==> config.mk <==
export PLATFORM = ihp-sg13g2
export DESIGN_NAME = kbd_mouse_bridge
export DESIGN_NICKNAME = d
export VERILOG_FILES = /design/src/rtl/kbd_mouse_bridge.sv
export SDC_FILE = /design/constraint.sdc
export NUM_CORES = 1
export LEC_CHECK = 0
export BUFFER_PORTS_ARGS = -buffer_cell sg13g2_buf_4
export CAP_MARGIN = 20
export CORE_MARGIN = 24
export CORE_UTILIZATION = 50
export DETAILED_ROUTE_END_ITERATION = 8
export MAX_ROUTING_LAYER = Metal4
export PLACE_DENSITY = 0.74
export SLEW_MARGIN = 20
export SYNTH_ARGS = -nofsm -noshare
export SYNTH_HDL_FRONTEND = slang
export SYNTH_SLANG_ARGS = --single-unit
==> constraint.sdc <==
create_clock -name clk_sys -period 1.37 [get_ports clk_sys]
set_clock_uncertainty 0.05 [all_clocks]
set_input_delay 0.2055 -clock clk_sys [delete_from_list [all_inputs] [get_ports clk_sys]]
set_output_delay 0.2055 -clock clk_sys [all_outputs]
set_load 0.005 [all_outputs]
==> src/rtl/kbd_mouse_bridge.sv <==
// Keyboard/mouse strobe consumer: per-mouse H/V/wheel counters,
// a keycode FIFO for the keyboard serialiser and OSD key events.
module kbd_mouse_bridge #(
    parameter int KBD_DEPTH = 8,
    parameter int INVERT_Y  = 0
) (
    input  logic       clk_sys,
    input  logic       reset_n,
    input  logic       kms_strobe,
    input  logic [1:0] kms_type,
    input  logic [7:0] kms_data,
    input  logic       mouse_idx,
    output logic [7:0] m0_hcnt,
    output logic [7:0] m0_vcnt,
    output logic [7:0] m0_wheel,
    output logic [7:0] m1_hcnt,
    output logic [7:0] m1_vcnt,
    output logic [7:0] m1_wheel,
    input  logic       kbd_rd,
    output logic [7:0] kbd_data,
    output logic       kbd_empty,
    output logic       kbd_overflow,
    input  logic       kbd_ovf_clr,
    output logic [7:0] osd_key,
    output logic       osd_key_valid
);

    localparam int AW = $clog2(KBD_DEPTH);

    typedef enum logic [1:0] {
        IDLE   = 2'd0,
        WAIT_Y = 2'd1,
        WAIT_W = 2'd2
    } state_t;

    state_t     r_state;
    state_t     w_state_nxt;
    logic       w_x_en;
    logic       w_y_en;
    logic       w_w_en;
    logic       r_idx;
    logic [7:0] r_hcnt  [2];
    logic [7:0] r_vcnt  [2];
    logic [7:0] r_wheel [2];

    logic [7:0] r_mem [KBD_DEPTH];
    logic [AW:0] r_wp;
    logic [AW:0] r_rp;
    logic        w_full;
    logic        w_empty;
    logic        w_push;
    logic        w_pop;
    logic        w_wr;
    logic        r_ovf;
    logic [7:0]  r_osd;
    logic        r_osd_v;

    always_ff @(posedge clk_sys) begin
        if (!reset_n) r_state <= IDLE;
        else          r_state <= w_state_nxt;
    end

    always_comb begin
        w_state_nxt = r_state;
        w_x_en      = 1'b0;
        w_y_en      = 1'b0;
        w_w_en      = 1'b0;
        if (kms_strobe) begin
            unique case (kms_type)
                2'd0: begin
                    w_x_en      = 1'b1;
                    w_state_nxt = WAIT_Y;
                end
                2'd1: begin
                    if (r_state == WAIT_Y) begin
                        w_y_en      = 1'b1;
                        w_state_nxt = WAIT_W;
                    end else if (r_state == WAIT_W) begin
                        w_w_en      = 1'b1;
                        w_state_nxt = IDLE;
                    end
                end
                default: ;
            endcase
        end
    end

    // Y and wheel go to the mouse latched by the X strobe.
    always_ff @(posedge clk_sys) begin
        if (!reset_n) begin
            r_idx <= 1'b0;
            for (int i = 0; i < 2; i++) begin
                r_hcnt[i]  <= 8'h00;
                r_vcnt[i]  <= 8'h00;
                r_wheel[i] <= 8'h00;
            end
        end else begin
            if (w_x_en) begin
                r_idx <= mouse_idx;
                r_hcnt[mouse_idx] <= r_hcnt[mouse_idx] + kms_data;
            end
            if (w_y_en) begin
                if (INVERT_Y != 0)
                    r_vcnt[r_idx] <= r_vcnt[r_idx] - kms_data;
                else
                    r_vcnt[r_idx] <= r_vcnt[r_idx] + kms_data;
            end
            if (w_w_en)
                r_wheel[r_idx] <= r_wheel[r_idx] + kms_data;
        end
    end

    assign w_empty = (r_wp == r_rp);
    assign w_full  = (r_wp[AW] != r_rp[AW]) &&
                     (r_wp[AW-1:0] == r_rp[AW-1:0]);
    assign w_push  = kms_strobe && (kms_type == 2'd2);
    assign w_pop   = kbd_rd && !w_empty;
    assign w_wr    = w_push && (!w_full || w_pop);

    always_ff @(posedge clk_sys) begin
        if (w_wr) r_mem[r_wp[AW-1:0]] <= kms_data;
    end

    always_ff @(posedge clk_sys) begin
        if (!reset_n) begin
            r_wp    <= '0;
            r_rp    <= '0;
            r_ovf   <= 1'b0;
            r_osd   <= 8'h00;
            r_osd_v <= 1'b0;
        end else begin
            if (w_wr)  r_wp <= r_wp + 1'b1;
            if (w_pop) r_rp <= r_rp + 1'b1;
            // A drop in the same cycle as a clear wins.
            if (w_push && w_full && !w_pop) r_ovf <= 1'b1;
            else if (kbd_ovf_clr)           r_ovf <= 1'b0;
            r_osd_v <= kms_strobe && (kms_type == 2'd3);
            if (kms_strobe && (kms_type == 2'd3))
                r_osd <= kms_data;
        end
    end

    assign m0_hcnt       = r_hcnt[0];
    assign m0_vcnt       = r_vcnt[0];
    assign m0_wheel      = r_wheel[0];
    assign m1_hcnt       = r_hcnt[1];
    assign m1_vcnt       = r_vcnt[1];
    assign m1_wheel      = r_wheel[1];
    assign kbd_data      = r_mem[r_rp[AW-1:0]];
    assign kbd_empty     = w_empty;
    assign kbd_overflow  = r_ovf;
    assign osd_key       = r_osd;
    assign osd_key_valid = r_osd_v;

endmodule
==> Word-level counts from Yosys, hierarchy flattened <==
Memories as Yosys holds them, arrays and structs flattened. A register that Yosys moved wholly into a read port is not among the register bits.
Index checks and enable logic that the tools add are counted.
{ "word_totals": {"n_memories": 4, "out_inout_bits": 67, "reg_bits": 21, "ram_bits": 112, "elab_cells": 84} }
{ "classes": {"reduce_logical": 18, "eq_ne": 9, "addsub": 5, "muxes": 41} }
{ "mem_list": {"columns": ["name", "depth", "width", "read_ports", "rd_ports_with_merged_regs", "wr", "line", "source"], "rows": [
  ["r_mem", 8, 8, 1, 1, 1, "46", "logic [7:0] r_mem [KBD_DEPTH];"],
  ["r_hcnt", 2, 8, 3, 0, 2, "42", "logic [7:0] r_hcnt [2];"],
  ["r_vcnt", 2, 8, 3, 1, 2, "43", "logic [7:0] r_vcnt [2];"],
  ["r_wheel", 2, 8, 3, 1, 2, "44", "logic [7:0] r_wheel [2];"]
]} }
{ "op_table": {"columns": ["cell", "n"], "rows": [
  ["two-way mux 1 bit", 33],
  ["adder 8 bit", 3],
  ["two-way mux 8 bit", 3],
  ["OR reduction 8 bit", 3],
  ["adder 4 x 1 -> 4 bit (second input constant)", 2],
  ["logical AND 1 bit", 7],
  ["equality test 2 bit (second input constant)", 3],
  ["two-way mux 3 bit", 2],
  ["equality test 2 x 1 -> 1 bit (second input constant)", 2],
  ["equality test 4 bit", 1],
  ["two-way mux 2 bit", 2],
  ["case mux 2 bit (2 select lines)", 1],
  ["nonzero test 2 bit", 2],
  ["equality test 3 bit", 1],
  ["logical NOT 1 bit", 3],
  ["inequality test 3 bit (second input constant)", 1],
  ["AND reduction 3 bit", 1],
  ["logical NOT 2 bit", 1],
  ["logical OR 1 bit", 1],
  ["inequality test 1 bit", 1]
]} }

==> Longest topological paths before layout <==
Gate-level depths: netlist (run 1).
{ "logic_depth": {"depth_word": 10, "depth_mapped": 11, "mapped_depth_nobuf": 7} }

==> Worst setup path after synthesis (run 1) <==
Ideal clock, no wire load.
{ "synth_timing": {"kind": "reg-to-output", "startpoint": "register with a tool-made name", "endpoint": "output port kbd_data[0]", "t_arrival_ps": 1209, "path_stages_with_launch": 5, "setup_slack_ps": -94, "path_cell_list": "dfrbpq_1 -> buf_1 -> buf_1 -> mux4_1 -> mux2_1"} }
{ "synth_lines": {"columns": ["item", "line", "source"], "rows": [
  ["end, declared", "20", "output logic [7:0] kbd_data,"]
]} }

==> reports/qor.yml, run 1 <==
status:
  outcome: "finished, violations left"
  violations: "max-fanout violations, negative setup slack"
sta:
  tightest_slew_ns: 0.2774
  setup_viol: 25
  hold_viol: 0
  fin_crit_ns: 1.570
  slew_viol_final: 0
  rsz0062_at_grt: "true"
  fmax_ghz: 0.6370
  relSlewSlack_pct: 88.94
  min_period_over_period_pct: 114.6
  holdWs_ns: 0.01751
  timing.final.ws_setup_ns: -0.1999
  drv_fanout: 1
grt:
  grt_use_total_pct: 11.70
  grt_overflow: 0
  grt_pass1_vias: 6471
  antenna_found_initial: 0
  grt_max_degree: 17
  grt_pass1_wl_mm: 43.88
yosys:
  yosysWarningCount: 1
  synth_area_leaders: "dfrbpq_1, mux2_1, mux4_1"
  synth_comb_area_leader: "multiplexers"
  synth_top_area_share_pct: 49.48
  ys_ff_latch: 137
  synth.avg_cell_area_um2: 18.71
  synth-xor-area-share_pct: 4.816
  yosysUniqueCellTypes: 32
  ys_seq_area_share_pct: 49.48
  synthSimpleGateAreaFrac_pct: 15.61
  synthMuxAreaShare_pct: 17.63
  synth_top_cell_by_area: "dfrbpq_1"
  syn_inst: 725
  syn_area_um2: 13560
  synth_compound_area_share_pct: 7.729
flow_run:
  maxCapViolCount: 0
critical_path:
  crit_fanout: 8
  max_stage_delay_ns: 0.21
  cp-start-kind: "register"
  crit_type: "register to register"
  crit_family: "compound AO/OA/AOI/OAI gates"
  end_kind: "register"
  cp.required_ns: 1.57
  worstPathCellList: "buf_8, mux2_1, a22oi_1, nand2_2, a21o_1, a22oi_1, buf_4, xor2_1, o21ai_1"
  crit_top_cell: "a22oi_1"
  crit_buf_inv: 2
  critPathSlowestCell: "dfrbpq_2"
  arrival_ns: 1.77
cells_and_area:
  nFillCells: 1163
  synthToLayoutAreaGrowth_pct: 37.45
  final_nets: 1153
  num_antenna_cells: 0
  ff_latch_area_um2: 6726
  multi_input_area_um2: 6271
  drive_gt1_share_pct: 17.57
hold_path:
  hp-class: "primary input to register"
power_and_ir_drop:
  leakage_nw: 614.9
  power_density_nw_per_um2: 610.8
  ir_drop_mv: 17.94
  power.total_w: 0.01139
detailed_routing:
  wirelength_mm: 28.62
  drt_pass1_iterations: 5
  route.vias.total: 6237
  metal4_length_mm: 1.004
  drc_errors: 0
  post_drt_wl_per_cell_um: 25.02
  metal2_length_mm: 15.67
  routed-wl-metal3_mm: 11.95
  ant_nets: 0
  drt_iter0_markers: 350
  viasPerCell: 5.452
die:
  nWellTaps: 0
  die_h_um: 212.7
  ios: 83
  die_area_um2: 45250
  die_x_um: 212.7
  core_um2: 26140
  fp-row-count: 42
  initial_core_util_pct: 51.90
clock_tree:
  hold_buffers: 0
  htreeDepth: 5
  tritoncts: "done"
  clk_latency_ns: 0.37
  clk_path_buf_depth: 3
  clk_pin_slew_ns: 0.03
  cts_buffers: 49
  cts.sinks: 137
  ctsRootBufferMaster: "buf_8"
placed_design:
  gp_congestion: 0.6286
  hpwl_mm: 21.61
  portBuffers: 82
[metal layers]
metal	track usage (%)	part of all wire, %
Metal2	21.35	55
Metal3	13.02	42
Metal4	0.3790	3.5
Metal5	-	0
[cell type report]
type,instances,area share (%)
flip-flops and latches,137,36.07
repair buffers,282,16.07
inverters,19,0.5644
clock inverters,9,0.2627
multi-input cells,511,33.63
tie cells,137,5.333
clock buffers,49,8.067
[registers in the layout, summed over array words and instances (netlist names), named ones only]
register / flops
kbd_overflow: 1
osd_key: 8
osd_key_valid: 1
r_hcnt: 16
r_idx: 1
r_mem: 64
r_rp: 4
r_state: 2
r_vcnt: 16
r_wheel: 16
r_wp: 4
[timing repair]
item / in CTS / in global routing
gates resized for setup: 19 / 22
setup buffers: 45 / 10
pin swaps: 17 / 22
hold endpoints to repair: 0 / 0
endpoints found under the setup margin: 44 / 94
[worst min-delay path, delay by kind of cell]
family,cells,cell delay (ns)
AO/OA/AOI/OAI,1,0.06
AND/OR/NAND/NOR,1,0.06
buffers and inverters,1,0.06
[Yosys cell counts (all sizes together)]
| master | instances |
|---|---|
| nand4 | 6 |
| or4 | 2 |
| nand2b | 16 |
| and3 | 3 |
| nor4 | 1 |
| and2 | 32 |
| nand2 | 56 |
| inv | 19 |
| dfrbpq | 137 |
| nand3b | 6 |
| tiehi | 1 |
| mux2 | 96 |
| nor3 | 14 |
| nor2b | 11 |
| or2 | 10 |
| a22oi | 11 |
| a221oi | 4 |
| or3 | 1 |
| xnor2 | 28 |
| nand3 | 48 |
| mux4 | 17 |
| a21oi | 26 |
| a21o | 10 |
| xor2 | 17 |
| o21ai | 56 |
| buf | 57 |
| nor2 | 40 |
[path summary, 6_finish.rpt]
kind         cells past startpoint  slack, ns                  start                           to
max                              9      -0.20               register  r_wheel[0][5]$_SDFFCE_PN0P_
min                              3       0.02            kbd_ovf_clr    kbd_overflow$_SDFFE_PN0P_
max reg2reg                      9      -0.20               register  r_wheel[0][5]$_SDFFCE_PN0P_
min reg2reg                      2       0.23  r_mem[7][1]$_DFFE_PP_        r_mem[7][1]$_DFFE_PP_
[report_power, final]
group	switching [W]	internal, W
combinational	0.000335	0.000397
clock	0.00149	0.00348
sequential	0.0000618	0.00563
[through the flow]
stage | TNS, ns | setup WS [ns] | std cells | utilization [%] | cell area (um^2)
finish | -2.266 | -0.1999 | 1144 | 71.33 | 18640
global route | -5.037 | -0.2703 | 1144 | 71.33 | 18640
CTS | -1.963 | -0.1366 | 1136 | 70.79 | 18500
floorplan | -0.2203 | -0.04193 | 861 | - | 14600
global placement | -3.236 | -0.1453 | 1069 | 64.16 | 16770
detailed placement | -5.251 | -0.1658 | 1069 | 64.16 | 16770
[cells in the final DEF (no fill, tap or decap), types with 2 or more instances in the layout]
| cell | instances |
|---|---|
| buf_1 | 151 |
| tiehi | 137 |
| dfrbpq_1 | 129 |
| buf_4 | 96 |
| mux2_1 | 95 |
| o21ai_1 | 56 |
| nand2_1 | 54 |
| nand3_1 | 48 |
| buf_8 | 46 |
| nor2_1 | 38 |
| and2_1 | 31 |
| xnor2_1 | 28 |
| inv_1 | 27 |
| a21oi_1 | 24 |
| buf_2 | 22 |
| mux4_1 | 17 |
| xor2_1 | 17 |
| nand2b_1 | 16 |
| buf_16 | 16 |
| nor2b_1 | 11 |
| a22oi_1 | 11 |
| nor3_1 | 11 |
| or2_1 | 10 |
| a21o_1 | 10 |
| dfrbpq_2 | 8 |
| nand3b_1 | 6 |
| nand4_1 | 6 |
| a221oi_1 | 4 |
| nor3_2 | 3 |
| and3_1 | 3 |
| nand2_2 | 2 |
| a21oi_2 | 2 |
| nor2_2 | 2 |
| or4_1 | 2 |
[cell families after synthesis]
group                     after synthesis
buffers and inverters                  76
other                                   1
and+or+nand+nor                       246
DFF                                   137
muxes                                 113
xor gates and xnor gates               45
AOI/OAI and AO/OA                     107
Note: power is estimated with default switching activity, not from simulation.
==> run 2, diff against run 1 <==
- ABC_AREA: default -> 1
- CTS_CLUSTER_SIZE: default -> 4
==> run 2 against run 1 <==
  * The flow still finishes with violations (max-fanout violations, negative setup slack)
  * Via count increased by 3.0%
  * Register-to-register slack improved by 0.06 ns
  * Design area decreased by 3.8%
  * Power decreased by 0.78%
  * Sequential power about the same
  * Wire length decreased by 5.9%
  * Utilization increased by 0.87 points
  * Synthesized area decreased by 4.9%
  * Sequential share of layout area increased by 1.5 points
  * First-iteration DRC count increased by 17%
  * Highest routed layer unchanged
==> reports/qor.yml, run 2 <==
die:
  nWellTaps: 0
  die_x_um: 208.6
  die_area_um2: 43520
  fp-row-count: 41
  die_h_um: 208.6
  ios: 83
  initial_core_util_pct: 51.92
  core_um2: 24850
sta:
  fmax_ghz: 0.6640
  drv_fanout: 1
  slew_viol_final: 0
  hold_viol: 0
  fin_crit_ns: 1.506
  timing.final.ws_setup_ns: -0.1361
  setup_viol: 22
  relSlewSlack_pct: 88.03
  rsz0062_at_grt: "true"
  min_period_over_period_pct: 109.9
  holdWs_ns: 0.03683
  tightest_slew_ns: 0.3001
detailed_routing:
  post_drt_wl_per_cell_um: 22.14
  ant_nets: 0
  viasPerCell: 5.279
  drt_iter0_markers: 411
  wirelength_mm: 26.95
  drt_pass1_iterations: 4
  route.vias.total: 6425
  drc_errors: 0
cells_and_area:
  nFillCells: 1130
  final_cell_mix: "o21ai_1, nand2_1, tiehi, dfrbpq_1, buf_1"
  fin_util_pct: 72.20
  largest_register_ffs: 64
  final_nets: 1226
  synthToLayoutAreaGrowth_pct: 39.06
  num_antenna_cells: 0
  final_common_cell: "o21ai_1"
  drive_gt1_share_pct: 23.75
yosys:
  syn_area_um2: 12900
  ys_seq_area_share_pct: 52.03
  synth_ff_type: "dfrbpq_1"
  synth_commonest_cells: "o21ai_1, nand2_1, dfrbpq_1"
  yosysWarningCount: 1
  syn_inst: 838
  synth_top_area_share_pct: 52.03
  ys_ff_latch: 137
  yosysUniqueCellTypes: 27
  synth.avg_cell_area_um2: 15.39
  synth_top_cell_by_area: "dfrbpq_1"
  synth.most_common_cell: "o21ai_1"
  synth_area_leaders: "dfrbpq_1, o21ai_1, nand2_1"
placed_design:
  hpwl_mm: 19.90
  portBuffers: 82
  gp_congestion: 0.6074
critical_path:
  cp.required_ns: 1.55
  end_kind: "register"
  crit_type: "register to register"
  max_stage_delay_ns: 0.24
  crit_fanout: 7
  rrSetupSlack_ns: -0.14
  r2r_cells: 16
  worstPathCellList: "buf_8, nand2_2, nand2_2, nor2_2, o21ai_1, nand2_1, nand2_2, nand2_2, nand2_2, nand2_2, nand2_2, nand2_2, nand2_2, xor2_1, nand2_1, o21ai_1"
  crit_family: "simple AND/OR/NAND/NOR gates"
  crit_top_cell: "nand2_2"
  cp-start-kind: "register"
  critPathSlowestCell: "dfrbpq_2"
  crit_buf_inv: 1
  worst_r2r_endpoint: "r_vcnt[0][6]$_SDFFCE_PN0P_"
  arrival_ns: 1.69
power_and_ir_drop:
  power_density_nw_per_um2: 629.9
  ir_drop_mv: 10.35
  leakage_nw: 574.3
grt:
  grt_max_degree: 17
  grt_overflow: 0
  grt_pass1_wl_mm: 40.73
  antenna_found_initial: 0
  grt_pass1_vias: 6328
  grt_use_total_pct: 11.41
clock_tree:
  clk_path_buf_depth: 3
  cts.sinks: 137
  htreeDepth: 5
  clk_latency_ns: 0.37
  tritoncts: "done"
  clk_pin_slew_ns: 0.03
  cts_buffers: 49
  ctsRootBufferMaster: "buf_8"
status:
  outcome: "finished, violations left"
  violations: "max-fanout violations, negative setup slack"
hold_path:
  holdPathStages: 3
  hold_path_end: "osd_key[1]$_SDFFE_PN0P_"
  hp-class: "primary input to register"
  hp-start: "kms_data[1]"
flow_run:
  maxCapViolCount: 0
run 2: worst max path at each step:
stage                      from                     endpoint  slack [ns]  depth (start not counted)
floorplan              register  r_wheel[0][7]$_SDFFCE_PN0P_       0.006                         19
global placement      mouse_idx   r_hcnt[0][5]$_SDFFCE_PN0P_       -0.01                         13
detailed placement  kms_data[2]  r_wheel[1][6]$_SDFFCE_PN0P_       -0.06                         14
CTS                    register                  kbd_data[4]        -0.1                          7
global route           register   r_vcnt[0][6]$_SDFFCE_PN0P_       -0.22                         16
finish                 register   r_vcnt[0][6]$_SDFFCE_PN0P_       -0.14                         16
run 2: routing by layer:
| layer | global-route usage (%) | wire (um) | vias to the layer above |
|---|---|---|---|
| Metal2 | 21.41 | 14940 | 2846 |
| Metal1 | - | - | 3411 |
| Metal5 | - | 0 | - |
| Metal4 | 0 | 1027 | 0 |
| Metal3 | 12.53 | 10980 | 168 |
run 2: tightest hold or removal path, cell delays in order:
cell and delay, ns:
buf_4 0.09, inv_1 0.06, a21oi_1 0.06
run 2: cell type report:
| type | instances | area (um^2) | share of cell area (%) |
|---|---|---|---|
| tie cells | 137 | 994.3 | 5.543 |
| repair buffers | 223 | 2767 | 15.42 |
| clock buffers | 49 | 1504 | 8.385 |
| multi-input cells | 570 | 5343 | 29.79 |
| clock inverters | 9 | 48.99 | 0.2731 |
| flip-flops and latches | 137 | 6737 | 37.55 |
| inverters | 92 | 544.3 | 3.034 |
run 2: what timing repair did:
item | in CTS | in global routing
resized for setup | 47 | 70
setup buffers | 15 | 22
gates cloned | 0 | 0
endpoints found under the hold margin | 5 | 0
pin swaps | 13 | 25
hold buffers | 2 | 0
setup endpoints to repair | 21 | 108
run 2: report_power, final:
group / internal (W) / switching (W)
Combinational: 0.000321 / 0.000370
Sequential: 0.00561 / 0.0000564
Clock: 0.00348 / 0.00147
run 2: through the flow:
stage | setup TNS [ns] | setup WS, ns | std cells | instance area [um^2] | total power, W
detailed placement | -0.5353 | -0.05611 | 1125 | 15540 | 0.006302
global placement | -0.05357 | -0.01123 | 1125 | 15540 | 0.006288
finish | -1.760 | -0.1361 | 1217 | 17940 | 0.01130
CTS | -1.142 | -0.09958 | 1200 | 17490 | 0.01130
global route | -4.669 | -0.2238 | 1217 | 17940 | 0.01162
floorplan | 0 | 0.006187 | 974 | 13890 | 0.006044
run 2: logic make-up (layout without fill, tap and decap cells):
family | after synthesis | count (layout) | synth area share, %
buffers and inverters | 130 | 373 | 7.595
xor gates and xnor gates | 43 | 43 | 4.838
DFF | 137 | 137 | 52.03
AOI/OAI and AO/OA | 211 | 211 | 14.84
other | 1 | 137 | 0.05626
and+or+nand+nor | 305 | 305 | 19.10
muxes | 11 | 11 | 1.547
==> run 3, diff against run 2 <==
- MAX_ROUTING_LAYER: Metal4 -> default
==> run 3 against run 2 <==
  * The flow still finishes with violations (max-fanout violations, negative setup slack)
  * Critical path depth unchanged
  * Design area up 0.16%
  * Maximum frequency grew 0.33%
  * Flip-flop and latch count stayed put
  * Count of clock-buffer cells in the layout is the same
  * Register-to-register slack is essentially flat
  * Die area did not move
  * Non-clock buffer count shrank 1
  * Sequential share of layout area down 0.081 points
  * Sequential power about the same
  * Clock power about the same
  * First-iteration DRC count up 12%
  * Critical path type unchanged
  * Largest cell class unchanged
  * Highest routed layer is now Metal5
==> reports/qor.yml, run 3 (synthesis gave the netlist of run 2 again) <==
die:
  die_area_um2: 43520
  die_h_um: 208.6
  ios: 83
  fp-row-count: 41
  nWellTaps: 0
  core_um2: 24850
  initial_core_util_pct: 51.92
  die_x_um: 208.6
hold_path:
  hold_path_end: "osd_key[1]$_SDFFE_PN0P_"
  hp-class: "primary input to register"
  hp-start: "kms_data[1]"
  holdPathStages: 3
detailed_routing:
  drt_iter0_markers: 459
  metal2_length_mm: 14.86
  drc_errors: 0
  post_drt_wl_per_cell_um: 22.18
  ant_nets: 0
  top_layer: "Metal5"
  metal4_length_mm: 1.082
  routed-wl-metal3_mm: 10.92
  drt_pass1_iterations: 4
  viasPerCell: 5.220
  route.vias.total: 6347
  wirelength_mm: 26.97
clock_tree:
  clk_latency_ns: 0.37
  htreeDepth: 5
  clk_pin_slew_ns: 0.03
  clk_path_buf_depth: 3
  cts_buffers: 49
  ctsRootBufferMaster: "buf_8"
  cts.sinks: 137
  tritoncts: "done"
grt:
  grt_overflow: 0
  grt_pass1_wl_mm: 40.67
  antenna_found_initial: 0
  grt_pass1_vias: 6280
  grt_max_degree: 17
  grt_use_total_pct: 8.248
sta:
  slew_viol_final: 0
  relSlewSlack_pct: 88.17
  timing.final.ws_setup_ns: -0.1311
  rsz0062_at_grt: "true"
  fin_crit_ns: 1.501
  fmax_ghz: 0.6662
  drv_fanout: 1
  setup_viol: 22
  min_period_over_period_pct: 109.6
  tightest_slew_ns: 0.2966
  hold_viol: 0
status:
  outcome: "finished, violations left"
  violations: "max-fanout violations, negative setup slack"
cells_and_area:
  final_common_cell: "o21ai_1"
  final_cell_mix: "o21ai_1, nand2_1, tiehi, dfrbpq_1, inv_1"
  num_antenna_cells: 0
  drive_gt1_share_pct: 23.85
  synthToLayoutAreaGrowth_pct: 39.28
  largest_register_ffs: 64
  final_nets: 1225
  fin_util_pct: 72.32
power_and_ir_drop:
  clkPwrFrac_pct: 43.7
  p_seq_share_pct: 50.1
  p_switching_w: 0.001892
  sw_frac_of_total_pct: 16.75
  p_comb_share_pct: 6.1
  internal-power_w: 0.009404
  power_density_nw_per_um2: 628.7
  leakage_nw: 573.7
  power.total_w: 0.01130
  ir_drop_mv: 10.40
critical_path:
  arrival_ns: 1.68
  cp.required_ns: 1.55
  crit_type: "register to register"
  worst_r2r_endpoint: "r_vcnt[0][6]$_SDFFCE_PN0P_"
  rrSetupSlack_ns: -0.13
  crit_fanout: 7
  end_kind: "register"
  r2r_cells: 16
  cp-start-kind: "register"
placed_design:
  portBuffers: 82
  gp_congestion: 0.4930
  hpwl_mm: 19.90
  pre_cts_ws_ns: -0.05611
flow_run:
  maxCapViolCount: 0
## run 3: per-stage QoR
| step | setup TNS (ns) | cells | instance area, um^2 | hold slack (ns) |
|---|---|---|---|---|
| 4_1_cts | -1.142 | 1200 | 17490 | 0.02414 |
| 3_5_place_dp | -0.5353 | 1125 | 15540 | 0.2312 |
| 5_1_grt | -4.838 | 1216 | 17970 | 0.04357 |
| 6_report | -1.761 | 1216 | 17970 | 0.03632 |
| 2_1_floorplan | 0 | 974 | 13890 | 0.2176 |
| 3_3_place_gp | -0.05357 | 1125 | 15540 | 0.2277 |
## run 3: final cells by class
cell class	instances	area, um^2
clock inverter	9	48.99
multi-input combinational	570	5349
sequential	137	6733
fill	1124	6878
clock buffer	49	1504
inverter	92	544.3
tie	137	994.3
timing repair buffer	222	2794
## run 3: worst max path at each step
stage                                       end  depth (start not counted)  slack (ns)
global placement     r_hcnt[0][5]$_SDFFCE_PN0P_                         13       -0.01
detailed placement  r_wheel[1][6]$_SDFFCE_PN0P_                         14       -0.06
global route         r_vcnt[0][6]$_SDFFCE_PN0P_                         16       -0.22
CTS                                 kbd_data[4]                          7        -0.1
finish               r_vcnt[0][6]$_SDFFCE_PN0P_                         16       -0.13
floorplan           r_wheel[0][7]$_SDFFCE_PN0P_                         19       0.006
## run 3: power groups by stage
stage                     Sequential (W)  Clock [W]  Combinational, W
after floorplan                  0.00568          0          0.000363
after detailed placement         0.00570          0          0.000600
after global routing             0.00567    0.00518          0.000764
after CTS                        0.00566    0.00499          0.000653
after global placement           0.00570          0          0.000590
final                            0.00566    0.00494          0.000691
## run 3: metal layers
layer | global-route usage, % | vias up
Metal5 | 0 | -
Metal4 | 0 | 4
Metal3 | 12.51 | 146
Metal2 | 21.47 | 2781
Metal1 | - | 3416
## run 3: timing repair
action,4_1_cts,5_1_grt
pin swaps,13,29
resized for setup,47,73
hold endpoints to repair,5,0
endpoints found under the setup margin,21,108
setup buffers,15,21
hold buffers,2,0
## run 3: worst max-delay path, stage by stage, from the launching register on
cell and delay, ns:
dfrbpq_2 0.24, buf_8 0.10, nand2_2 0.05, nand2_2 0.06, nor2_2 0.04, o21ai_1 0.16
nand2_1 0.10, nand2_2 0.05, nand2_2 0.05, nand2_2 0.04, nand2_2 0.05, nand2_2 0.04
nand2_2 0.05, nand2_2 0.05, xor2_1 0.13, nand2_1 0.07, o21ai_1 0.04
